The PDK used here is IHP SG13G2 with a modified .lib file: the timing, capacitance and power values were changed, while the .lef, .gds and wire RC files are unchanged. All results below are for the modified .lib, and differ from what the original PDK gives.

File: config.mk
export PLATFORM = ihp-sg13g2
export DESIGN_NAME = rns_compare_pipe
export DESIGN_NICKNAME = d
export VERILOG_FILES = /design/src/rtl/rns_cmp_pkg.sv /design/src/rtl/rns_mrc_stage_pipe.sv /design/src/rtl/rns_compare_pipe.sv
export SDC_FILE = /design/constraint.sdc
export NUM_CORES = 1
export LEC_CHECK = 0
export ABC_AREA = 1
export BUFFER_PORTS_ARGS = -buffer_cell sg13g2_buf_2
export CAP_MARGIN = 20
export CORE_MARGIN = 24
export CORE_UTILIZATION = 54
export DETAILED_ROUTE_END_ITERATION = 7
export LIB_FILES = /design/modified/sg13g2_stdcell_typ_1p20V_25C.lib
export PLACE_DENSITY = 0.78
export SYNTH_ARGS = -nofsm -noshare
export SYNTH_HDL_FRONTEND = slang
export SYNTH_HIERARCHICAL = 1
export SYNTH_SLANG_ARGS = --single-unit
File: constraint.sdc
create_clock -name clk_in -period 1.5 [get_ports clk_in]
set_clock_uncertainty 0.2 [all_clocks]
set_input_delay 0.225 -clock clk_in [delete_from_list [all_inputs] [get_ports clk_in]]
set_output_delay 0.225 -clock clk_in [all_outputs]
set_load 0.02 [all_outputs]
File: src/rtl/rns_cmp_pkg.sv
// -----------------------------------------------------------------------------
// rns_cmp_pkg
// Shared definitions for the RNS magnitude comparator:
//   - residue base width RNS_N and the moduli m1=2^N-1, m2=2^N, m3=2^N+1
//   - dynamic range M = 2^N*(2^2N-1) and the binary word width W = 3N
//   - modular add/sub helpers for mod (2^N-1) and mod (2^N+1)
//   - the per-stage payload struct {v1, v2, v3, const, err}
// Optional feature macro: RNS_CMP_WINDOW_EN adds the upper window bound to the
// payload.
// The struct widths follow RNS_N, so the N parameter of the modules that
// import this package must equal RNS_N.
// -----------------------------------------------------------------------------
package rns_cmp_pkg;

    localparam int RNS_N = 3;

    typedef logic [RNS_N-1:0]   res_t;   // residue mod m1 / m2
    typedef logic [RNS_N:0]     res3_t;  // residue mod m3 (one extra bit)
    typedef logic [3*RNS_N-1:0] word_t;  // reconstructed binary value

    function automatic int unsigned mod_m1();
        return (32'd1 << RNS_N) - 32'd1;
    endfunction

    function automatic int unsigned mod_m2();
        return 32'd1 << RNS_N;
    endfunction

    function automatic int unsigned mod_m3();
        return (32'd1 << RNS_N) + 32'd1;
    endfunction

    function automatic int unsigned range_m();
        return mod_m2() * (mod_m2() * mod_m2() - 32'd1);
    endfunction

    function automatic int unsigned word_w();
        return 32'd3 * RNS_N;
    endfunction

    // Operands must already lie in [0, m1-1]; one conditional subtract suffices.
    function automatic res_t add_m1(input res_t a, input res_t b);
        int unsigned d;
        d = 32'(a) + 32'(b);
        if (d >= mod_m1()) begin
            d = d - mod_m1();
        end
        return res_t'(d);
    endfunction

    function automatic res_t sub_m1(input res_t a, input res_t b);
        int unsigned d;
        d = 32'(a) + mod_m1() - 32'(b);
        if (d >= mod_m1()) begin
            d = d - mod_m1();
        end
        return res_t'(d);
    endfunction

    function automatic res3_t add_m3(input res3_t a, input res3_t b);
        int unsigned d;
        d = 32'(a) + 32'(b);
        if (d >= mod_m3()) begin
            d = d - mod_m3();
        end
        return res3_t'(d);
    endfunction

    function automatic res3_t sub_m3(input res3_t a, input res3_t b);
        int unsigned d;
        d = 32'(a) + mod_m3() - 32'(b);
        if (d >= mod_m3()) begin
            d = d - mod_m3();
        end
        return res3_t'(d);
    endfunction

    // Multiply by 2^(N-1) mod m3 as N-1 modular doublings. 2^(N-1) is the
    // negated inverse of 2 mod (2^N+1), which is what the MRC step needs.
    function automatic res3_t scale_m3(input res3_t a);
        res3_t r;
        r = a;
        for (int i = 0; i < RNS_N - 1; i++) begin
            r = add_m3(r, r);
        end
        return r;
    endfunction

    typedef struct packed {
        res_t  v1;    // first mixed-radix digit (= x2)
        res_t  v2;    // second digit, mod m1
        res3_t v3;    // third digit mod m3; carries raw x3 between S1 and S2
        word_t cval;  // lower compare constant tagged at accept
`ifdef RNS_CMP_WINDOW_EN
        word_t chi;   // upper window bound tagged at accept
`endif
        logic  err;   // x3 was out of range
    } stage_t;

    localparam int STAGE_W = $bits(stage_t);

endpackage

File: src/rtl/rns_mrc_stage_pipe.sv
// -----------------------------------------------------------------------------
// rns_mrc_stage_pipe
// Two-stage mixed-radix digit generator (S1, S2) with a shared stall enable.
// Ports:
//   clk, rst          clock, asynchronous active-high reset
//   en                advance enable; both stages hold when low
//   in_valid          operand valid, captured on an enabled edge
//   a1, a2, a3        residues mod 2^N-1, 2^N, 2^N+1
//   cval              compare constant to tag onto the operand
//   chi               upper window bound (only with RNS_CMP_WINDOW_EN)
//   out_valid         S2 holds a valid payload
//   out_data          S2 payload, packed stage_t
// Optional feature macro: RNS_CMP_WINDOW_EN.
// -----------------------------------------------------------------------------
module rns_mrc_stage_pipe
    import rns_cmp_pkg::*;
(
    input  logic                 clk,
    input  logic                 rst,
    input  logic                 en,
    input  logic                 in_valid,
    input  logic [RNS_N-1:0]     a1,
    input  logic [RNS_N-1:0]     a2,
    input  logic [RNS_N:0]       a3,
    input  logic [3*RNS_N-1:0]   cval,
`ifdef RNS_CMP_WINDOW_EN
    input  logic [3*RNS_N-1:0]   chi,
`endif
    output logic                 out_valid,
    output logic [STAGE_W-1:0]   out_data
);

    res_t   x1_s;
    res_t   x2_s;
    stage_t s1_s;
    stage_t s1_r;
    stage_t s2_s;
    stage_t s2_r;
    logic   s1_valid_r;
    logic   s2_valid_r;

    // S1: normalise residues, first two digits and the range error flag.
    always_comb begin
        s1_s = '0;
        // All-ones is the second encoding of zero mod 2^N-1.
        if (a1 == {RNS_N{1'b1}}) begin
            x1_s = {RNS_N{1'b0}};
        end else begin
            x1_s = a1;
        end
        // x2 must be reduced into the m1 range before the m1 subtraction.
        if (a2 == {RNS_N{1'b1}}) begin
            x2_s = {RNS_N{1'b0}};
        end else begin
            x2_s = a2;
        end
        s1_s.v1   = a2;
        s1_s.v2   = sub_m1(x1_s, x2_s);
        s1_s.v3   = a3;
        s1_s.cval = cval;
`ifdef RNS_CMP_WINDOW_EN
        s1_s.chi  = chi;
`endif
        s1_s.err  = (a3 > {1'b1, {RNS_N{1'b0}}});
    end

    // S2: third digit v3 = ((v1 - x3) - v2) * 2^(N-1) mod m3.
    always_comb begin
        s2_s    = s1_r;
        s2_s.v3 = scale_m3(sub_m3(sub_m3({1'b0, s1_r.v1}, s1_r.v3),
                                  {1'b0, s1_r.v2}));
    end

    // Stage registers, advancing together when enabled.
    always_ff @(posedge clk or posedge rst) begin
        if (rst) begin
            s1_valid_r <= 1'b0;
            s2_valid_r <= 1'b0;
            s1_r       <= '0;
            s2_r       <= '0;
        end else if (en) begin
            s1_valid_r <= in_valid;
            s1_r       <= s1_s;
            s2_valid_r <= s1_valid_r;
            s2_r       <= s2_s;
        end
    end

    assign out_valid = s2_valid_r;
    assign out_data  = s2_r;

endmodule

File: src/rtl/rns_compare_pipe.sv
// -----------------------------------------------------------------------------
// rns_compare_pipe
// Pipelined magnitude comparator for RNS operands in {2^N-1, 2^N, 2^N+1}.
// Each accepted operand is converted by mixed-radix conversion and compared
// against the constant held when it was accepted. Latency 3, throughput 1.
// Ports:
//   clk_in, rst_in          clock, asynchronous active-high reset
//   in_valid_in/ready_out   operand handshake
//   a1_in, a2_in, a3_in     residues mod 2^N-1, 2^N, 2^N+1
//   const_wr_in/data_in     load lower compare constant
//   out_valid_out/ready_in  result handshake
//   res_le/eq/gr_out        operand <, ==, > constant
//   err_out                 a3 residue exceeded 2^N
//   const_hi_wr_in/data_in  load upper window bound (RNS_CMP_WINDOW_EN)
//   res_win_out             const <= X <= const_hi   (RNS_CMP_WINDOW_EN)
// Optional feature macro: RNS_CMP_WINDOW_EN.
// -----------------------------------------------------------------------------
module rns_compare_pipe
    import rns_cmp_pkg::*;
#(
    parameter int N          = RNS_N,
    parameter int CONST_INIT = 10
) (
    input  logic             clk_in,
    input  logic             rst_in,
    input  logic             in_valid_in,
    output logic             in_ready_out,
    input  logic [N-1:0]     a1_in,
    input  logic [N-1:0]     a2_in,
    input  logic [N:0]       a3_in,
    input  logic             const_wr_in,
    input  logic [3*N-1:0]   const_data_in,
    output logic             out_valid_out,
    input  logic             out_ready_in,
    output logic             res_le_out,
    output logic             res_eq_out,
    output logic             res_gr_out,
    output logic             err_out
`ifdef RNS_CMP_WINDOW_EN
    ,
    input  logic             const_hi_wr_in,
    input  logic [3*N-1:0]   const_hi_data_in,
    output logic             res_win_out
`endif
);

    logic               adv_s;
    word_t              const_r;
    logic               s2_valid_s;
    logic [STAGE_W-1:0] s2_bits_s;
    stage_t             s2_s;
    word_t              hi_s;
    word_t              x_s;
    logic               le_s;
    logic               eq_s;
    logic               gr_s;
    logic               win_s;
    logic               out_valid_r;
    logic               le_r;
    logic               eq_r;
    logic               gr_r;
    logic               err_r;
`ifdef RNS_CMP_WINDOW_EN
    word_t              const_hi_r;
    logic               win_r;
`endif

    // The whole pipe moves whenever the output slot is free or being drained.
    assign adv_s        = !out_valid_r | out_ready_in;
    assign in_ready_out = adv_s;

    // Compare constant register(s); an operand accepted on the write edge
    // still sees the old value because the S1 capture reads const_r.
    always_ff @(posedge clk_in or posedge rst_in) begin
        if (rst_in) begin
            const_r <= word_t'(CONST_INIT);
        end else if (const_wr_in) begin
            const_r <= const_data_in;
        end
    end

`ifdef RNS_CMP_WINDOW_EN
    // Upper window bound register, reset to the top of the range.
    always_ff @(posedge clk_in or posedge rst_in) begin
        if (rst_in) begin
            const_hi_r <= word_t'(range_m() - 32'd1);
        end else if (const_hi_wr_in) begin
            const_hi_r <= const_hi_data_in;
        end
    end
`endif

    rns_mrc_stage_pipe u_mrc (
        .clk       (clk_in),
        .rst       (rst_in),
        .en        (adv_s),
        .in_valid  (in_valid_in),
        .a1        (a1_in),
        .a2        (a2_in),
        .a3        (a3_in),
        .cval      (const_r),
`ifdef RNS_CMP_WINDOW_EN
        .chi       (const_hi_r),
`endif
        .out_valid (s2_valid_s),
        .out_data  (s2_bits_s)
    );

    assign s2_s = s2_bits_s;

    // S3: X = v1 + 2^N*(v2 + m1*v3) and the compare against the tagged bounds.
    always_comb begin
        hi_s  = word_t'(s2_s.v2) + word_t'(mod_m1()) * word_t'(s2_s.v3);
        x_s   = word_t'(s2_s.v1) + (hi_s << RNS_N);
        le_s  = 1'b0;
        eq_s  = 1'b0;
        gr_s  = 1'b0;
        win_s = 1'b0;
        if (s2_s.err) begin
            le_s  = 1'b0;
            eq_s  = 1'b0;
            gr_s  = 1'b0;
            win_s = 1'b0;
        end else begin
            le_s  = (x_s <  s2_s.cval);
            eq_s  = (x_s == s2_s.cval);
            gr_s  = (x_s >  s2_s.cval);
`ifdef RNS_CMP_WINDOW_EN
            win_s = (x_s >= s2_s.cval) && (x_s <= s2_s.chi);
`else
            win_s = 1'b0;
`endif
        end
    end

    // Output register; holds its contents while stalled.
    always_ff @(posedge clk_in or posedge rst_in) begin
        if (rst_in) begin
            out_valid_r <= 1'b0;
            le_r        <= 1'b0;
            eq_r        <= 1'b0;
            gr_r        <= 1'b0;
            err_r       <= 1'b0;
`ifdef RNS_CMP_WINDOW_EN
            win_r       <= 1'b0;
`endif
        end else if (adv_s) begin
            out_valid_r <= s2_valid_s;
            if (s2_valid_s) begin
                le_r  <= le_s;
                eq_r  <= eq_s;
                gr_r  <= gr_s;
                err_r <= s2_s.err;
`ifdef RNS_CMP_WINDOW_EN
                win_r <= win_s;
`endif
            end else begin
                le_r  <= 1'b0;
                eq_r  <= 1'b0;
                gr_r  <= 1'b0;
                err_r <= 1'b0;
`ifdef RNS_CMP_WINDOW_EN
                win_r <= 1'b0;
`endif
            end
        end
    end

    assign out_valid_out = out_valid_r;
    assign res_le_out    = le_r;
    assign res_eq_out    = eq_r;
    assign res_gr_out    = gr_r;
    assign err_out       = err_r;
`ifdef RNS_CMP_WINDOW_EN
    assign res_win_out   = win_r;
`else
    // win_s only feeds the optional window output.
    logic unused_win_s;
    assign unused_win_s = win_s;
`endif

endmodule
File: ihp-sg13g2_excerpts/config.mk
# From ihp-sg13g2/config.mk (excerpt)
# The design's config.mk overrides what is set with ?=.
export DONT_USE_CELLS += \
sg13g2_lgcp_1 \
sg13g2_sighold \
sg13g2_slgcp_1 \
sg13g2_dfrbp_2
export MIN_ROUTING_LAYER    ?= Metal2
export MAX_ROUTING_LAYER    ?= Metal5
File: ihp-sg13g2_excerpts/tech.lef
# From ihp-sg13g2/lef/sg13g2_tech.lef (excerpt)
LAYER Metal1
  TYPE ROUTING ;
  DIRECTION HORIZONTAL ;
  PITCH 0.42 ;
  WIDTH 0.16 ;
END Metal1
LAYER Metal2
  TYPE ROUTING ;
  DIRECTION VERTICAL ;
  PITCH 0.48 ;
  WIDTH 0.20 ;
END Metal2
LAYER Metal3
  TYPE ROUTING ;
  DIRECTION HORIZONTAL ;
  PITCH 0.42 ;
  WIDTH 0.20 ;
END Metal3
LAYER Metal4
  TYPE ROUTING ;
  DIRECTION VERTICAL ;
  PITCH 0.48 ;
  WIDTH 0.20 ;
END Metal4
LAYER Metal5
  TYPE ROUTING ;
  DIRECTION HORIZONTAL ;
  PITCH 0.42 ;
  WIDTH 0.20 ;
END Metal5
# From ihp-sg13g2/lef/sg13g2_stdcell.lef (excerpt)
SITE CoreSite
  CLASS CORE ;
  SIZE 0.48 BY 3.78 ;
END CoreSite
File: ihp-sg13g2_excerpts/setRC.tcl
# From ihp-sg13g2/setRC.tcl (excerpt)
# Resistance in kohm and capacitance in pF, per um of wire. Final timing uses extracted values instead.
set_layer_rc -layer Metal2 -resistance 2.53519E-03 -capacitance 1.69121E-04
set_layer_rc -layer Metal3 -resistance 1.54329E-03 -capacitance 1.82832E-04
set_layer_rc -layer Metal4 -resistance 6.31424E-04 -capacitance 1.66454E-04
set_layer_rc -layer Metal5 -resistance 6.84051E-04 -capacitance 8.57431E-05
set_wire_rc -signal -resistance 2.07259E-03 -capacitance 1.73072E-04
set_wire_rc -clock -resistance 2.48603E-03 -capacitance 1.44812E-04
File: ihp-sg13g2_excerpts/modified/cells.lib
/* modified .lib (not the original values) */
/* Excerpt of the modified library that the flow read. It holds, for a selection of cell families,
   the type with the most total area after synthesis (run 1). Some cells of the worst setup path
   after layout (run 1) are included. Some of that path's arcs have their delay table, with only the
   index points near the path's slews and loads. Of an arc's conditions, only those that set its
   delay on the path are kept. The other tables are samples, cut to their first index points. Other
   cells, attributes and tables are omitted. */
/* /design/modified/sg13g2_stdcell_typ_1p20V_25C.lib (modified) */
library (sg13g2_stdcell_typ_1p20V_25C) {
  delay_model : table_lookup;
  capacitive_load_unit (1,pf);
  leakage_power_unit : "1pW";
  time_unit : "1ns";
  voltage_unit : "1V";
  nom_voltage : 1.2;
  power_lut_template (POWER_7x7ds1) {
    variable_1 : input_transition_time;
    variable_2 : total_output_net_capacitance;
  }
  lu_table_template (TIMING_DELAY_7x7ds1) {
    variable_1 : input_net_transition;
    variable_2 : total_output_net_capacitance;
  }
  power_lut_template (passive_POWER_7x1ds1) {
    variable_1 : input_transition_time;
  }
  cell (sg13g2_a21oi_1) {
    area : 9.072;
    cell_leakage_power : 152.254;
    pin (Y) {
      direction : "output";
      function : "!((A1*A2)+B1)";
    }
    pin (A1) {
      direction : "input";
      capacitance : 0.0029235;
      rise_capacitance : 0.00289634;
      fall_capacitance : 0.00295066;
    }
    pin (A2) {
      direction : "input";
      capacitance : 0.00295801;
      rise_capacitance : 0.00300295;
      fall_capacitance : 0.00291307;
    }
    pin (B1) {
      direction : "input";
      capacitance : 0.00279194;
      rise_capacitance : 0.00286034;
      fall_capacitance : 0.00272356;
    }
  }
  cell (sg13g2_a21oi_2) {
    area : 14.5152;
    pin (Y) {
      direction : "output";
      function : "!((A1*A2)+B1)";
      timing () {
        related_pin : "A1";
        timing_sense : negative_unate;
        timing_type : combinational;
        cell_rise (TIMING_DELAY_7x7ds1) {
          index_1 ("0.0186, 0.0966, 0.174");
          index_2 ("0.001, 0.0468");
          values ( \
            "0.0260404, 0.108897", \
            "0.0410517, 0.128645", \
            "0.0489462, 0.145193" \
          );
        }
      }
    }
    pin (A1) {
      direction : "input";
      capacitance : 0.00563865;
      rise_capacitance : 0.00558537;
      fall_capacitance : 0.00569192;
    }
    pin (A2) {
      direction : "input";
      capacitance : 0.00589787;
      rise_capacitance : 0.00598622;
      fall_capacitance : 0.00580952;
    }
    pin (B1) {
      direction : "input";
      capacitance : 0.00547091;
      rise_capacitance : 0.0056082;
      fall_capacitance : 0.0053336;
    }
  }
  cell (sg13g2_and2_1) {
    area : 9.072;
    cell_leakage_power : 133.482;
    pin (X) {
      direction : "output";
      function : "(A*B)";
      timing () {
        related_pin : "A";
        timing_sense : positive_unate;
        timing_type : combinational;
        cell_rise (TIMING_DELAY_7x7ds1) {
          index_1 ("0.0186, 0.0966, 0.174");
          index_2 ("0.001, 0.0234");
          values ( \
            "0.0570158, 0.116171", \
            "0.084699, 0.144691", \
            "0.102865, 0.163568" \
          );
        }
      }
    }
    pin (A) {
      direction : "input";
      capacitance : 0.00244086;
      rise_capacitance : 0.0024426;
      fall_capacitance : 0.00243911;
    }
    pin (B) {
      direction : "input";
      capacitance : 0.00243468;
      rise_capacitance : 0.00248592;
      fall_capacitance : 0.00238343;
    }
  }
  cell (sg13g2_buf_1) {
    area : 7.2576;
    cell_leakage_power : 199.674;
    pin (X) {
      direction : "output";
      function : "A";
      timing () {
        related_pin : "A";
        timing_sense : positive_unate;
        timing_type : combinational;
        cell_rise (TIMING_DELAY_7x7ds1) {
          index_1 ("0.0186, 0.0966");
          index_2 ("0.001, 0.0234, 0.039");
          values ( \
            "0.0462218, 0.107243, 0.147769", \
            "0.0771661, 0.138782, 0.179374" \
          );
        }
      }
    }
    pin (A) {
      direction : "input";
      capacitance : 0.00210495;
      rise_capacitance : 0.00213224;
      fall_capacitance : 0.00207767;
    }
  }
  cell (sg13g2_dfrbpq_1) {
    area : 48.9888;
    cell_leakage_power : 627.935;
    pin (Q) {
      direction : "output";
      function : "IQ";
    }
    pin (CLK) {
      direction : "input";
      capacitance : 0.00229883;
      rise_capacitance : 0.00246456;
      fall_capacitance : 0.00210549;
      internal_power () {
        rise_power (passive_POWER_7x1ds1) {
          index_1 ("0.0186, 0.0966");
          values ( \
            "0.0150236, 0.0144983" \
          );
        }
      }
    }
    pin (D) {
      direction : "input";
      capacitance : 0.00117828;
      rise_capacitance : 0.00116991;
      fall_capacitance : 0.00118667;
    }
    pin (RESET_B) {
      direction : "input";
      capacitance : 0.00422193;
      rise_capacitance : 0.00423017;
      fall_capacitance : 0.00421506;
    }
    ff (IQ,IQN) {
      clear : "RESET_B'";
      clocked_on : "CLK";
      next_state : "D";
    }
  }
  cell (sg13g2_dfrbpq_2) {
    area : 50.8032;
    pin (Q) {
      direction : "output";
      function : "IQ";
      timing () {
        related_pin : "CLK";
        timing_sense : non_unate;
        timing_type : rising_edge;
        cell_rise (TIMING_DELAY_7x7ds1) {
          index_1 ("0.0186, 0.0966");
          index_2 ("0.001, 0.0468, 0.078");
          values ( \
            "0.12226, 0.174649, 0.206447", \
            "0.14967, 0.202053, 0.233827" \
          );
        }
      }
    }
    pin (CLK) {
      direction : "input";
      capacitance : 0.00230662;
      rise_capacitance : 0.00247263;
      fall_capacitance : 0.00211294;
    }
    pin (D) {
      direction : "input";
      capacitance : 0.00118132;
      rise_capacitance : 0.00117306;
      fall_capacitance : 0.00118959;
    }
    pin (RESET_B) {
      direction : "input";
      capacitance : 0.0042585;
      rise_capacitance : 0.0042671;
      fall_capacitance : 0.00425133;
    }
    ff (IQ,IQN) {
      clear : "RESET_B'";
      clocked_on : "CLK";
      next_state : "D";
    }
  }
  cell (sg13g2_inv_1) {
    area : 5.4432;
    cell_leakage_power : 83.7943;
    pin (Y) {
      direction : "output";
      function : "!(A)";
    }
    pin (A) {
      direction : "input";
      capacitance : 0.00235131;
      rise_capacitance : 0.00239374;
      fall_capacitance : 0.00230888;
    }
  }
  cell (sg13g2_inv_2) {
    area : 7.2576;
    pin (Y) {
      direction : "output";
      function : "!(A)";
      timing () {
        related_pin : "A";
        timing_sense : negative_unate;
        timing_type : combinational;
        cell_fall (TIMING_DELAY_7x7ds1) {
          index_1 ("0.0186, 0.0966");
          index_2 ("0.001, 0.0468");
          values ( \
            "0.0128041, 0.0530335", \
            "0.0253214, 0.0867643" \
          );
        }
      }
    }
    pin (A) {
      direction : "input";
      capacitance : 0.0046534;
      rise_capacitance : 0.00473665;
      fall_capacitance : 0.00457015;
    }
  }
  cell (sg13g2_mux2_1) {
    area : 18.144;
    cell_leakage_power : 295.607;
    pin (X) {
      direction : "output";
      function : "(!S*A0)+(S*A1)";
      timing () {
        related_pin : "A0";
        timing_sense : positive_unate;
        timing_type : combinational;
        cell_rise (TIMING_DELAY_7x7ds1) {
          index_1 ("0.0186, 0.0966, 0.174");
          index_2 ("0.001, 0.0234, 0.039");
          values ( \
            "0.0451022, 0.0854183, 0.11076", \
            "0.0653764, 0.105882, 0.131279", \
            "0.0791729, 0.120189, 0.145667" \
          );
        }
      }
    }
    pin (A0) {
      direction : "input";
      capacitance : 0.0035313;
      rise_capacitance : 0.00358522;
      fall_capacitance : 0.00347736;
    }
    pin (A1) {
      direction : "input";
      capacitance : 0.00366345;
      rise_capacitance : 0.00371716;
      fall_capacitance : 0.00360975;
    }
    pin (S) {
      direction : "input";
      capacitance : 0.00641389;
      rise_capacitance : 0.00647267;
      fall_capacitance : 0.00635512;
    }
  }
  cell (sg13g2_nand2_1) {
    area : 7.2576;
    cell_leakage_power : 137.305;
    pin (Y) {
      direction : "output";
      function : "!(A*B)";
      timing () {
        related_pin : "A";
        timing_sense : negative_unate;
        timing_type : combinational;
        cell_fall (TIMING_DELAY_7x7ds1) {
          index_1 ("0.0186, 0.0966");
          index_2 ("0.001, 0.0234");
          values ( \
            "0.0205015, 0.0844166", \
            "0.0359932, 0.112607" \
          );
        }
      }
      internal_power () {
        related_pin : "B";
        rise_power (POWER_7x7ds1) {
          index_1 ("0.0186, 0.0966");
          index_2 ("0.001, 0.0234, 0.039");
          values ( \
            "0.00203324, 0.00218702, 0.0021613", \
            "0.00187423, 0.00204513, 0.00205055" \
          );
        }
      }
    }
    pin (A) {
      direction : "input";
      capacitance : 0.0024819;
      rise_capacitance : 0.00251777;
      fall_capacitance : 0.00244603;
    }
    pin (B) {
      direction : "input";
      capacitance : 0.00256118;
      rise_capacitance : 0.00266259;
      fall_capacitance : 0.00245977;
    }
  }
  cell (sg13g2_nor2_1) {
    area : 7.2576;
    cell_leakage_power : 82.0943;
    pin (Y) {
      direction : "output";
      function : "!(A+B)";
      timing () {
        related_pin : "A";
        timing_sense : negative_unate;
        timing_type : combinational;
        cell_rise (TIMING_DELAY_7x7ds1) {
          index_1 ("0.0186, 0.0966, 0.174");
          index_2 ("0.001, 0.0234");
          values ( \
            "0.0390115, 0.160813", \
            "0.0610179, 0.189757", \
            "0.0729752, 0.215012" \
          );
        }
      }
    }
    pin (A) {
      direction : "input";
      capacitance : 0.00328393;
      rise_capacitance : 0.00325315;
      fall_capacitance : 0.00331471;
    }
    pin (B) {
      direction : "input";
      capacitance : 0.00315258;
      rise_capacitance : 0.00323219;
      fall_capacitance : 0.00307297;
    }
  }
  cell (sg13g2_o21ai_1) {
    area : 9.072;
    cell_leakage_power : 169.698;
    pin (Y) {
      direction : "output";
      function : "!((A1+A2)*B1)";
      timing () {
        related_pin : "A2";
        timing_sense : negative_unate;
        timing_type : combinational;
        cell_rise (TIMING_DELAY_7x7ds1) {
          index_1 ("0.0186, 0.0966");
          index_2 ("0.001, 0.0234, 0.039");
          values ( \
            "0.039769, 0.147128, 0.22014", \
            "0.0597702, 0.171355, 0.244607" \
          );
        }
      }
      internal_power () {
        related_pin : "B1";
        rise_power (POWER_7x7ds1) {
          index_1 ("0.0186, 0.0966");
          index_2 ("0.001, 0.0234");
          values ( \
            "0.00167436, 0.0021821", \
            "0.00152273, 0.00194875" \
          );
        }
      }
    }
    pin (A1) {
      direction : "input";
      capacitance : 0.00370871;
      rise_capacitance : 0.0038106;
      fall_capacitance : 0.00360681;
    }
    pin (A2) {
      direction : "input";
      capacitance : 0.00367466;
      rise_capacitance : 0.00388029;
      fall_capacitance : 0.00346903;
    }
    pin (B1) {
      direction : "input";
      capacitance : 0.00353059;
      rise_capacitance : 0.00362958;
      fall_capacitance : 0.0034316;
    }
  }
  cell (sg13g2_or2_1) {
    area : 9.072;
    cell_leakage_power : 180.385;
    pin (X) {
      direction : "output";
      function : "(A+B)";
      timing () {
        related_pin : "A";
        timing_sense : positive_unate;
        timing_type : combinational;
        cell_rise (TIMING_DELAY_7x7ds1) {
          index_1 ("0.0186, 0.0966, 0.174");
          index_2 ("0.001, 0.0234");
          values ( \
            "0.0332564, 0.0721812", \
            "0.0551829, 0.0944165", \
            "0.0693232, 0.10907" \
          );
        }
      }
    }
    pin (A) {
      direction : "input";
      capacitance : 0.00212313;
      rise_capacitance : 0.002115;
      fall_capacitance : 0.00213124;
    }
    pin (B) {
      direction : "input";
      capacitance : 0.00197552;
      rise_capacitance : 0.00202011;
      fall_capacitance : 0.00193093;
    }
  }
  cell (sg13g2_xnor2_1) {
    area : 14.5152;
    cell_leakage_power : 241.511;
    pin (Y) {
      direction : "output";
      function : "!(A^B)";
    }
    pin (A) {
      direction : "input";
      capacitance : 0.00612775;
      rise_capacitance : 0.00616393;
      fall_capacitance : 0.00609157;
    }
    pin (B) {
      direction : "input";
      capacitance : 0.00554626;
      rise_capacitance : 0.00556947;
      fall_capacitance : 0.00552304;
    }
  }
  cell (sg13g2_xor2_1) {
    area : 14.5152;
    pin (X) {
      direction : "output";
      function : "(A^B)";
      timing () {
        related_pin : "B";
        timing_sense : positive_unate;
        timing_type : combinational;
        when : "!A";
        cell_rise (TIMING_DELAY_7x7ds1) {
          index_1 ("0.0186, 0.0966");
          index_2 ("0.001, 0.0234");
          values ( \
            "0.0486582, 0.132176", \
            "0.0690144, 0.153943" \
          );
        }
      }
    }
    pin (A) {
      direction : "input";
      capacitance : 0.00626234;
      rise_capacitance : 0.00633688;
      fall_capacitance : 0.0061878;
    }
    pin (B) {
      direction : "input";
      capacitance : 0.00559781;
      rise_capacitance : 0.00568628;
      fall_capacitance : 0.00550935;
    }
  }
}
(results with the modified .lib)
## Yosys cells after proc, flatten, opt, wreduce, memory -nomap -nowiden

Index checks and enable logic that the tools add are counted.

| word-level totals | value |
|---|---|
| output and inout port bits | 6 |
| memory bits (read-only) | 0 |
| memories kept | 0 |
| bits of input ports | 24 |
| bits in registers | 56 |
| bits in latches | 0 |
| bits in writable memories | 0 |

| cells by class | value |
|---|---|
| multipliers | 1 |
| divide/modulo/power cells | 0 |
| reduce and logical (&&, ||, !) cells | 1 |
| add/sub/neg operators | 15 |
| bitwise gates (word level) | 1 |
| multiplexer cells | 14 |
| shifts and indexed selects | 0 |
| order comparisons | 8 |
| equality and inequality tests | 3 |

Operators with widths:

| cell | count |
|---|---|
| greater-or-equal comparator 32 x 4 -> 1 bit, second input constant | 2 |
| greater-or-equal comparator 32 x 3 -> 1 bit, second input constant | 1 |
| two-way mux 4 bit | 4 |
| subtractor 4 bit, second input constant | 4 |
| adder 4 x 4 -> 5 bit | 2 |
| greater-or-equal comparator 5 x 4 -> 1 bit, second input constant | 2 |
| adder 3 x 9 -> 9 bit | 1 |
| == test 9 bit | 1 |
| > comparator 9 bit | 1 |
| less-than comparator 9 bit | 1 |
| two-way mux 3 bit | 3 |
| two-way mux 1 bit | 7 |
| adder 3 x 6 -> 6 bit | 1 |
| == test 3 bit, second input constant | 2 |
| multiplier 3 x 4 -> 6 bit, first input constant | 1 |
| subtractor 5 x 3 -> 6 bit | 1 |
| subtractor 5 x 4 -> 6 bit | 1 |
| adder 3 x 4 -> 5 bit, second input constant | 1 |
| adder 4 x 4 -> 5 bit, second input constant | 1 |
| subtractor 4 x 3 -> 5 bit | 1 |
| adder 3 x 3 -> 4 bit, second input constant | 1 |
| > comparator 4 bit, second input constant | 1 |
| subtractor 3 bit, second input constant | 1 |
| zero test 1 bit | 1 |
| OR 1 bit | 1 |

## Longest topological paths before layout

Gate-level depths: netlist (run 1).

| logic depth | value |
|---|---|
| word-level depth | 14 |
| gate-level depth with buffers | 29 |

## Modules after synthesis

The synthesis (run 1) kept the hierarchy.

By module, submodules not included:

| module | sequential area each (um2) | cells an instance | times used | area an instance (um2) |
|---|---|---|---|---|
| rns_mrc_stage_pipe | 2,057.5 | 285 | 1 | 4,164.0 |
| rns_compare_pipe | 685.8 | 158 | 1 | 1,952.2 |

## Worst setup path after synthesis (run 1)

No wires, ideal clock.

| timing path | value |
|---|---|
| path kind | register to register |
| start | reg u_mrc/s1_r[19] (netlist bit) |
| end | reg u_mrc.s2_r, in the netlist u_mrc/out_data[11] |
| data arrival time | 1,150 ps |
| setup time | 84 ps |
| stages on the path, launching flop included | 24 |
| path slack | 67 ps |
| required time | 1,216 ps |
| path through | dfrbpq_1 -> xor2_1 -> nand2_2 -> a21oi_2 -> inv_2 -> o21ai_1 -> nand2_2 -> nand3_1 -> nand3_1 -> nand2_2 -> xor2_1 -> nand2_1 -> a21oi_2 -> nand2_1 -> nand3_1 -> nand3_1 -> nand2_2 -> nand3_1 -> nand2_1 -> nand2b_1 -> nand2_1 -> nand2_1 -> nand2_1 -> nand2_2 |

| between the ends | value |
|---|---|
| word-level cells in the longest chain between the ends | 14 |
| elaborated cells between the ends (all ways) | 18 |

RTL lines:

| item | RTL line | RTL |
|---|---|---|
| start: declaration | rns_mrc_stage_pipe.sv:36 | `stage_t s1_r;` |
| start signal: assignment | rns_mrc_stage_pipe.sv:83 | `s1_r <= s1_s;` |
| adder 3 x 4 -> 5 bit (*) | rns_cmp_pkg.sv:71 | `d = 32'(a) + mod_m3() - 32'(b);` |
| subtractor 5 x 4 -> 6 bit (*) | rns_cmp_pkg.sv:71 |  |
| greater-or-equal comparator 32 x 4 -> 1 bit or subtractor 4 bit (tied branches) | rns_cmp_pkg.sv:72, rns_cmp_pkg.sv:73 |  |
| two-way mux 4 bit (*) | rns_cmp_pkg.sv:72 | `if (d >= mod_m3()) begin` |
| adder 4 x 4 -> 5 bit (*) | rns_cmp_pkg.sv:71 |  |
| subtractor 5 x 3 -> 6 bit (*) | rns_cmp_pkg.sv:71 |  |
| greater-or-equal comparator 32 x 4 -> 1 bit or subtractor 4 bit (tied branches) | rns_cmp_pkg.sv:72, rns_cmp_pkg.sv:73 |  |
| two-way mux 4 bit (*) | rns_cmp_pkg.sv:72 |  |
| adder 4 x 4 -> 5 bit (*) | rns_cmp_pkg.sv:62 | `d = 32'(a) + 32'(b);` |
| subtractor 4 bit or greater-or-equal comparator 5 x 4 -> 1 bit (tied branches) | rns_cmp_pkg.sv:64, rns_cmp_pkg.sv:63 |  |
| two-way mux 4 bit (*) | rns_cmp_pkg.sv:63 | `if (d >= mod_m3()) begin` |
| adder 4 x 4 -> 5 bit (*) | rns_cmp_pkg.sv:62 |  |
| subtractor 4 bit or greater-or-equal comparator 5 x 4 -> 1 bit (tied branches) | rns_cmp_pkg.sv:64, rns_cmp_pkg.sv:63 |  |
| two-way mux 4 bit (*) | rns_cmp_pkg.sv:63 |  |
| end signal: assignment | rns_mrc_stage_pipe.sv:85 | `s2_r <= s2_s;` |
| end: declaration | rns_mrc_stage_pipe.sv:38 | `stage_t s2_r;` |

Every way passes the cells marked *; elsewhere a longest branch is shown, timed or not.
A chain may end at the register's enable or synchronous reset.

## Worst setup path in the final report (run 1)

| timing path | value |
|---|---|
| start | reg u_mrc/s1_r[12] (netlist bit) |
| end | reg u_mrc.s2_r, in the netlist u_mrc/out_data[12] |

| between the ends | value |
|---|---|
| word-level cells in the longest chain between the ends | 13 |
| elaborated cells between the ends (all ways) | 17 |

RTL lines:

| item | RTL line |
|---|---|
| subtractor 5 x 4 -> 6 bit (*) | rns_cmp_pkg.sv:71 |
| greater-or-equal comparator 32 x 4 -> 1 bit or subtractor 4 bit (tied branches) | rns_cmp_pkg.sv:72, rns_cmp_pkg.sv:73 |
| two-way mux 4 bit (*) | rns_cmp_pkg.sv:72 |
| adder 4 x 4 -> 5 bit (*) | rns_cmp_pkg.sv:71 |
| subtractor 5 x 3 -> 6 bit (*) | rns_cmp_pkg.sv:71 |
| greater-or-equal comparator 32 x 4 -> 1 bit or subtractor 4 bit (tied branches) | rns_cmp_pkg.sv:72, rns_cmp_pkg.sv:73 |
| two-way mux 4 bit (*) | rns_cmp_pkg.sv:72 |
| adder 4 x 4 -> 5 bit (*) | rns_cmp_pkg.sv:62 |
| subtractor 4 bit or greater-or-equal comparator 5 x 4 -> 1 bit (tied branches) | rns_cmp_pkg.sv:64, rns_cmp_pkg.sv:63 |
| two-way mux 4 bit (*) | rns_cmp_pkg.sv:63 |
| adder 4 x 4 -> 5 bit (*) | rns_cmp_pkg.sv:62 |
| subtractor 4 bit or greater-or-equal comparator 5 x 4 -> 1 bit (tied branches) | rns_cmp_pkg.sv:64, rns_cmp_pkg.sv:63 |
| two-way mux 4 bit (*) | rns_cmp_pkg.sv:63 |

Marked as above.

## The excerpt's cells in the synthesized netlist (run 1)

Instances and area:

| cell | count | total area (um2) |
|---|---|---|
| dfrbpq_1 | 56 | 2,743.4 |
| nand2_1 | 109 | 791.1 |
| o21ai_1 | 43 | 390.1 |
| inv_1 | 71 | 386.5 |
| mux2_1 | 15 | 272.2 |
| xnor2_1 | 16 | 232.2 |
| a21oi_1 | 24 | 217.7 |
| a21oi_2 | 5 | 72.6 |
| xor2_1 | 4 | 58.1 |
| buf_1 | 6 | 43.5 |
| nor2_1 | 5 | 36.3 |
| or2_1 | 4 | 36.3 |
| and2_1 | 3 | 27.2 |
| inv_2 | 3 | 21.8 |
| types not in the excerpt (13) | 79 | 787.3 |
| all cells | 443 | 6,116.2 |

## Slew, load and delay along the final worst setup path (run 1)

Loads are pin plus wire capacitance. Wire resistance can move a delay away from a plain table lookup.

| launch | value |
|---|---|
| path kind | register to register |
| clock arrival at the launching flip-flop | 0.2052 ns |

Arc by arc:

| cell | timing arc | edges | input wire delay (ns) | slew at the input (ns) | fanout | output load (pF) | cell delay (ns) | arrival at the output (ns) |
|---|---|---|---|---|---|---|---|---|
| dfrbpq_2 | CLK->Q | rise->rise | 0.0000 | 0.0427 | 3 | 0.0198 | 0.1520 | 0.3572 |
| xor2_1 | B->X | rise->rise | 0.0004 | 0.0383 | 2 | 0.0111 | 0.0916 | 0.4492 |
| nand2_2 | A->Y | rise->fall | 0.0002 | 0.0754 | 1 | 0.0066 | 0.0388 | 0.4881 |
| a21oi_2 | A1->Y | fall->rise | 0.0001 | 0.0280 | 2 | 0.0134 | 0.0503 | 0.5385 |
| inv_2 | A->Y | rise->fall | 0.0001 | 0.0481 | 2 | 0.0075 | 0.0244 | 0.5630 |
| o21ai_1 | A2->Y | fall->rise | 0.0001 | 0.0163 | 2 | 0.0096 | 0.0804 | 0.6434 |
| nand2_2 | A->Y | rise->fall | 0.0001 | 0.0859 | 4 | 0.0162 | 0.0579 | 0.7014 |
| nand3_1 | A->Y | fall->rise | 0.0001 | 0.0462 | 3 | 0.0096 | 0.0415 | 0.7430 |
| nand3_1 | B->Y | rise->fall | 0.0001 | 0.0399 | 5 | 0.0210 | 0.1247 | 0.8677 |
| nand2_2 | B->Y | fall->rise | 0.0001 | 0.1297 | 2 | 0.0105 | 0.0500 | 0.9179 |
| buf_1 | A->X | rise->rise | 0.0001 | 0.0361 | 1 | 0.0033 | 0.0593 | 0.9773 |
| buf_1 | A->X | rise->rise | 0.0000 | 0.0222 | 1 | 0.0049 | 0.0582 | 1.0355 |
| buf_1 | A->X | rise->rise | 0.0001 | 0.0272 | 1 | 0.0052 | 0.0610 | 1.0965 |
| buf_1 | A->X | rise->rise | 0.0001 | 0.0284 | 1 | 0.0054 | 0.0620 | 1.1586 |
| buf_1 | A->X | rise->rise | 0.0000 | 0.0292 | 1 | 0.0057 | 0.0632 | 1.2219 |
| buf_1 | A->X | rise->rise | 0.0001 | 0.0303 | 1 | 0.0036 | 0.0580 | 1.2800 |
| nand3_1 | A->Y | rise->fall | 0.0000 | 0.0232 | 2 | 0.0094 | 0.0659 | 1.3458 |
| nand4_1 | D->Y | fall->rise | 0.0001 | 0.0692 | 1 | 0.0040 | 0.0447 | 1.3906 |
| inv_1 | A->Y | rise->fall | 0.0000 | 0.0337 | 3 | 0.0109 | 0.0363 | 1.4269 |
| nand2_1 | B->Y | fall->rise | 0.0001 | 0.0306 | 1 | 0.0038 | 0.0264 | 1.4533 |
| nand2_1 | A->Y | rise->fall | 0.0000 | 0.0282 | 1 | 0.0046 | 0.0328 | 1.4862 |
| nand3_1 | A->Y | fall->rise | 0.0000 | 0.0262 | 1 | 0.0042 | 0.0254 | 1.5116 |
| nand2_1 | A->Y | rise->fall | 0.0000 | 0.0284 | 1 | 0.0018 | 0.0248 | 1.5364 |

| end of the path | value |
|---|---|
| data arrival time | 1.5364 ns |
| required time | 1.4254 ns |
| path slack | -0.1110 ns |

(results with the modified .lib)
==> results of run 1 <==
-- final cells by class --
cell class | count | area share (%)
Multi-Input combinational cell | 301 | 41.0
Sequential cell | 56 | 38.9
Timing Repair Buffer | 89 | 12.1
Inverter | 76 | 6.11
Clock buffer | 9 | 1.85
-- synthesized netlist by cell type (4+ instances only) --
master	number
nand2_1	109
inv_1	71
dfrbpq_1	56
o21ai_1	43
nand3_1	33
a21oi_1	24
nand2_2	17
xnor2_1	16
mux2_1	15
nand2b_1	12
buf_1	6
a21oi_2	5
nor2_1	5
or2_1	4
xor2_1	4
-- through the flow --
| step | util [%] | TNS (ps) |
|---|---|---|
| 3_3_place_gp | 59.8 | 0 |
| 2_1_floorplan | - | 0 |
| 4_1_cts | 64.8 | -139 |
| 6_report | 65.3 | -381 |
| 3_5_place_dp | 59.8 | -224 |
| 5_1_grt | 65.3 | -1020 |
-- worst max path at each step --
stage | from | to | slack, ps
5_1_grt | u_mrc/s1_r[11]$_DFFE_PP0P_ | u_mrc/out_data[12]$_DFFE_PP0P_ | -280
2_1_floorplan | u_mrc/s1_r[19]$_DFFE_PP0P_ | u_mrc/out_data[11]$_DFFE_PP0P_ | 70
3_5_place_dp | u_mrc/s1_r[19]$_DFFE_PP0P_ | u_mrc/out_data[11]$_DFFE_PP0P_ | -80
3_3_place_gp | u_mrc/s1_r[19]$_DFFE_PP0P_ | u_mrc/out_data[10]$_DFFE_PP0P_ | 4
4_1_cts | u_mrc/s1_r[12]$_DFFE_PP0P_ | u_mrc/out_data[12]$_DFFE_PP0P_ | -50
6_report | u_mrc/s1_r[12]$_DFFE_PP0P_ | u_mrc/out_data[12]$_DFFE_PP0P_ | -110
-- metal layers --
layer	vias to the layer above	track usage, %	routed length [um]
Metal4	0	0.0573	355
Metal1	1621	-	-
Metal5	-	0	0
Metal2	1276	15.0	5460
Metal3	65	8.66	3990
-- worst max-delay path: stages (launching register included) --
cell and delay (ps):
dfrbpq_2 150, xor2_1 90, nand2_2 40, a21oi_2 50, inv_2 20, o21ai_1 80, nand2_2 60, nand3_1 40
nand3_1 120, nand2_2 50, buf_1 60, buf_1 60, buf_1 60, buf_1 60, buf_1 60, buf_1 60
nand3_1 70, nand4_1 40, inv_1 40, nand2_1 30, nand2_1 30, nand3_1 30, nand2_1 20
-- timing repair --
item,in CTS,in global routing
endpoints found under the setup margin,4,4
setup buffers,14,3
gates resized for setup,9,9
endpoints found under the hold margin,17,0
pin swaps,6,8
hold buffers,17,0
-- cells by family after synthesis --
| kind of cell | count (synthesis) |
|---|---|
| AOI/OAI and AO/OA | 76 |
| xor gates and xnor gates | 20 |
| buffers and inverters | 86 |
| DFF | 56 |
| muxes | 15 |
| and+or+nand+nor | 190 |
==> key figures, run 1 <==
Layout
  – Commonest non-fill, non-tap cells in the layout: 102 x nand2_1, 70 x inv_1, 52 x dfrbpq_1
  – Area of the multi-input gates: 2900 um^2
  – Layout area overhead: 15.6%
  – Layout cell share with drive strength beyond 1: 16.2%
  – Antenna cells: 0
  – Final Non-Filler Cells: 531
  – Commonest non-fill, non-tap cell in the layout: nand2_1
  – Storage element area: 2750 um^2
  – # fillers: 558
  – Final Cell Area: 7070 um^2
  – Final nets: 557

Clocking
  – Num CTS Buffers: 9
  – H-tree Lvls: 3
  – Clock Tree Buf Depth: 2
  – Clk slew on worst S/H paths: 40 ps
  – Root buf cell: buf_4
  – CTS tree: built
  – Worst-skew pair later-pin latency: 210 ps
  – Clk sinks: 56

Synthesis
  – Xor/xnor share of the synthesized area: 4.75%
  – Post-synthesis compound-gate area fraction: 11.9%
  – Yosys reg bits: 56
  – Simple-gate portion of the synthesized area: 25.5%
  – Synth Flop Type: dfrbpq_1
  – Unique masters post-synth: 27
  – Ys Warns: 4
  – Top cell type's share of synthesized area: 44.9%
  – Largest family of logic cells by synthesized area: simple AND/OR/NAND/NOR gates
  – Mean post-synth cell area: 13.8 um^2
  – Post-synthesis mux area share: 4.45%
  – Cell Area, Synth: 6120 um^2
  – Gate Count Post-Synth: 443
  – Sequential area share after synthesis: 44.9%
  – Top cells by area, synth: dfrbpq_1 45%, nand2_1 13%, o21ai_1 6.4%
  – Syn_nets: 467
  – Top cell type by total area after synthesis: dfrbpq_1

Worst hold path
  – Worst Hold Class: reg -> reg
  – WHS Endpoint: u_mrc/out_data[19]$_DFFE_PP0P_
  – Hold path depth: 2
  – Hold wc startpoint: u_mrc/out_data[19]$_DFFE_PP0P_

Route
  – WL final: 9800 um
  – Vias: 2962
  – Routed Antenna Nets: 0
  – Routed WL per cell: 18.5 um
  – Via-per-instance ratio: 5.58
  – Initial DRC Count: 193
  – First-pass detailed-route iteration total: 4
  – Residual DRC: 0

GRT
  – Total track usage: 5.76%
  – GRT overflow: 0
  – Global-route wire length before repair: 16400 um
  – Initial antenna violation count: 0
  – Vias in the first global route: 2890
  – Largest net degree at the start of global routing: 9

STA
  – Hold slack: 0.840 ps
  – Max-slew violations: 0
  – Worst rel slew slack: 91.1%
  – RSZ-0062 raised after global routing: yes
  – Final setup viols: 4
  – Max-fanout violation count: 0
  – Worst setup slack after layout: -111 ps
  – Slew @ Worst Pin: 224 ps
  – Final min period: 1610 ps
  – Final period util: 107%
  – Hold Fails Final Rpt: 0
  – Fmax: 621 MHz

Critical path
  – RR Startpoint: u_mrc/s1_r[12]$_DFFE_PP0P_
  – CP endpoint kind: flip-flop
  – CP max FO: 5
  – FF-to-FF path depth: 22
  – Crit start category: flip-flop
  – R2r endpoint: u_mrc/out_data[12]$_DFFE_PP0P_
  – Worst Path Required: 1430 ps
  – Reg2reg setup slack: -110 ps
  – Worst path arrival time: 1540 ps
  – CP Class: reg -> reg

Die
  – Die width: 154 um
  – Initial Util: 56.5%
  – Die ar.: 23800 um^2
  – Tapcells: 0
  – Chip height: 154 um
  – Io pins: 30
  – Core area: 10800 um^2
  – Row count: 27

Placed design
  – GP Congestion: 0.497
  – Placed cell count: 488
  – Dpl ws: -76.4 ps
  – IO Port Bufs: 29
  – Hpwl dp: 7500 um
  – Post-DP Area: 6480 um^2

Job
  – MaxCap Viol Count: 0

Status
  – Failing checks: negative setup slack
  – Status: complete, but fails checks
Power of run 1 is not shown: default switching activity piles up to over one toggle a cycle in this logic, so the estimate is an artifact.
==> run 2: changes to the inputs <==
Settings changed: CAP_MARGIN 20 to default, MAX_ROUTING_LAYER from default to Metal4.
(results with the modified .lib)
==> run 2 against run 1 <==
Against the previous run:
- the flow still finishes with violations (negative setup slack)
- utilization did not move
- non-clock buffer count did not move
- register-to-register slack barely moved
- cell area did not move
- worst hold slack barely moved
- die area did not move
- largest cell class unchanged
==> key figures, run 2 (synthesis results as in run 1) <==
Status
  – Status: complete, but fails checks
  – Failing checks: negative setup slack

Clocking
  – Root buf cell: buf_4
  – Clk sinks: 56
  – Num CTS Buffers: 9
  – CTS tree: built
  – Clk slew on worst S/H paths: 40 ps
  – Clock Tree Buf Depth: 2
  – H-tree Lvls: 3
  – Worst-skew pair later-pin latency: 210 ps

Job
  – MaxCap Viol Count: 0

Route
  – Via-per-instance ratio: 5.57
  – Metal3 Wirelength: 4010 um
  – Routed WL per cell: 18.4 um
  – Metal2 Routed Length: 5540 um
  – DR WL Metal4: 246 um
  – Vias: 2957
  – WL final: 9790 um
  – Initial DRC Count: 196
  – Residual DRC: 0
  – First-pass detailed-route iteration total: 4
  – Routed Antenna Nets: 0

STA
  – Worst rel slew slack: 91.1%
  – RSZ-0062 raised after global routing: yes
  – Final setup viols: 4
  – Worst setup slack after layout: -111 ps
  – Hold Fails Final Rpt: 0
  – Fmax: 621 MHz
  – Final min period: 1610 ps
  – Final period util: 107%
  – Slew @ Worst Pin: 224 ps
  – Max-fanout violation count: 0
  – Max-slew violations: 0

Critical path
  – Worst Path Required: 1420 ps
  – Crit-path max cell delay: 150 ps
  – CP max FO: 5
  – Crit start category: flip-flop
  – CP max stage cell: dfrbpq_2
  – Crit-path cells: xor2_1 > nand2_2 > a21oi_2 > inv_2 > o21ai_1 > nand2_2 > nand3_1 > nand3_1 > buf_1 > nand2_1 > nand3_1 > a21oi_2 > nand2_1 > nand3_1 > nand3_1 > nand2_2 > nand2_1 > o21ai_1 > inv_1 > nand2_1 > inv_1 > a22oi_1
  – CP endpoint kind: flip-flop
  – Crit-path most repeated cell: nand3_1
  – Worst path arrival time: 1530 ps
  – Reg2reg setup slack: -110 ps
  – RR Startpoint: u_mrc/s1_r[12]$_DFFE_PP0P_
  – CP Class: reg -> reg
  – FF-to-FF path depth: 22
  – R2r endpoint: u_mrc/out_data[10]$_DFFE_PP0P_

Die
  – Die width: 154 um
  – Core area: 10800 um^2
  – Initial Util: 56.5%
  – Row count: 27
  – Tapcells: 0
  – Die ar.: 23800 um^2
  – Io pins: 30
  – Chip height: 154 um

Worst hold path
  – WHS Endpoint: u_mrc/out_data[19]$_DFFE_PP0P_
  – Worst Hold Class: reg -> reg
  – Hold path depth: 2
  – Hold wc startpoint: u_mrc/out_data[19]$_DFFE_PP0P_

Placed design
  – Post-DP Area: 6480 um^2
  – Dpl ws: -76.4 ps
  – GP Congestion: 0.612
  – Hpwl dp: 7500 um
  – IO Port Bufs: 29

Layout
  – Commonest non-fill, non-tap cell in the layout: nand2_1
  – Final Cell Area: 7070 um^2
  – Final nets: 557
  – Antenna cells: 0
  – Commonest non-fill, non-tap cells in the layout: 102 x nand2_1, 70 x inv_1, 52 x dfrbpq_1
  – # fillers: 558
  – Layout area overhead: 15.6%
  – Layout cell share with drive strength beyond 1: 16.2%

GRT
  – Largest net degree at the start of global routing: 9
  – Total track usage: 7.97%
  – Vias in the first global route: 2911
  – Global-route wire length before repair: 16400 um
  – Initial antenna violation count: 0
  – GRT overflow: 0
run 2: cell counts in the layout (fill, tap and decap cells not counted):
Identical to the previous run, type by type.
run 2: area by class of cell:
| class | instances | area [um^2] | area share [%] |
|---|---|---|---|
| Timing Repair Buffer | 89 | 858 | 12.1 |
| Clock buffer | 9 | 131 | 1.85 |
| Multi-Input combinational cell | 301 | 2900 | 41.0 |
| Inverter | 76 | 432 | 6.11 |
| Sequential cell | 56 | 2750 | 38.9 |
run 2: critical path: cells and delay by family (launching register included):
family / cells / cell delay, ps
and+or+nand+nor: 12 / 600
buffers and inverters: 4 / 170
xor gates and xnor gates: 1 / 90
DFF: 1 / 150
AOI/OAI and AO/OA: 5 / 300
run 2: repair_timing:
| action | 4_1_cts | 5_1_grt |
|---|---|---|
| hold buffers | 17 | 0 |
| cloned | 0 | 0 |
| endpoints found under the hold margin | 17 | 0 |
| pin swaps | 6 | 8 |
| setup buffers | 14 | 3 |
| resized for setup | 9 | 9 |
| endpoints found under the setup margin | 4 | 4 |
run 2: worst max-delay path by stage:
stage                                from                             end  slack [ps]
2_1_floorplan  u_mrc/s1_r[19]$_DFFE_PP0P_  u_mrc/out_data[11]$_DFFE_PP0P_          70
3_3_place_gp   u_mrc/s1_r[19]$_DFFE_PP0P_  u_mrc/out_data[10]$_DFFE_PP0P_           4
3_5_place_dp   u_mrc/s1_r[19]$_DFFE_PP0P_  u_mrc/out_data[11]$_DFFE_PP0P_         -80
4_1_cts        u_mrc/s1_r[12]$_DFFE_PP0P_  u_mrc/out_data[12]$_DFFE_PP0P_         -50
5_1_grt        u_mrc/s1_r[11]$_DFFE_PP0P_  u_mrc/out_data[12]$_DFFE_PP0P_        -280
6_report       u_mrc/s1_r[12]$_DFFE_PP0P_  u_mrc/out_data[10]$_DFFE_PP0P_        -110
run 2: through the flow:
step / util (%) / std cells / hold WS (ps) / TNS (ps)
finish: 65.3 / 531 / 0.821 / -395
global route: 65.3 / 531 / 12.2 / -1020
CTS: 64.8 / 528 / 2.19 / -139
detailed placement: 59.8 / 488 / -7.03 / -224
global placement: 59.8 / 488 / -8.40 / 0
floorplan: - / 443 / -16.0 / 0
run 2: metal layers:
metal	track usage (%)	part of all wire, %	vias up
Metal5	-	0	-
Metal4	0.0573	2.5	0
Metal3	8.67	41	45
Metal2	15.0	57	1290
Metal1	-	-	1622
Power of run 2 is left out for the same reason.
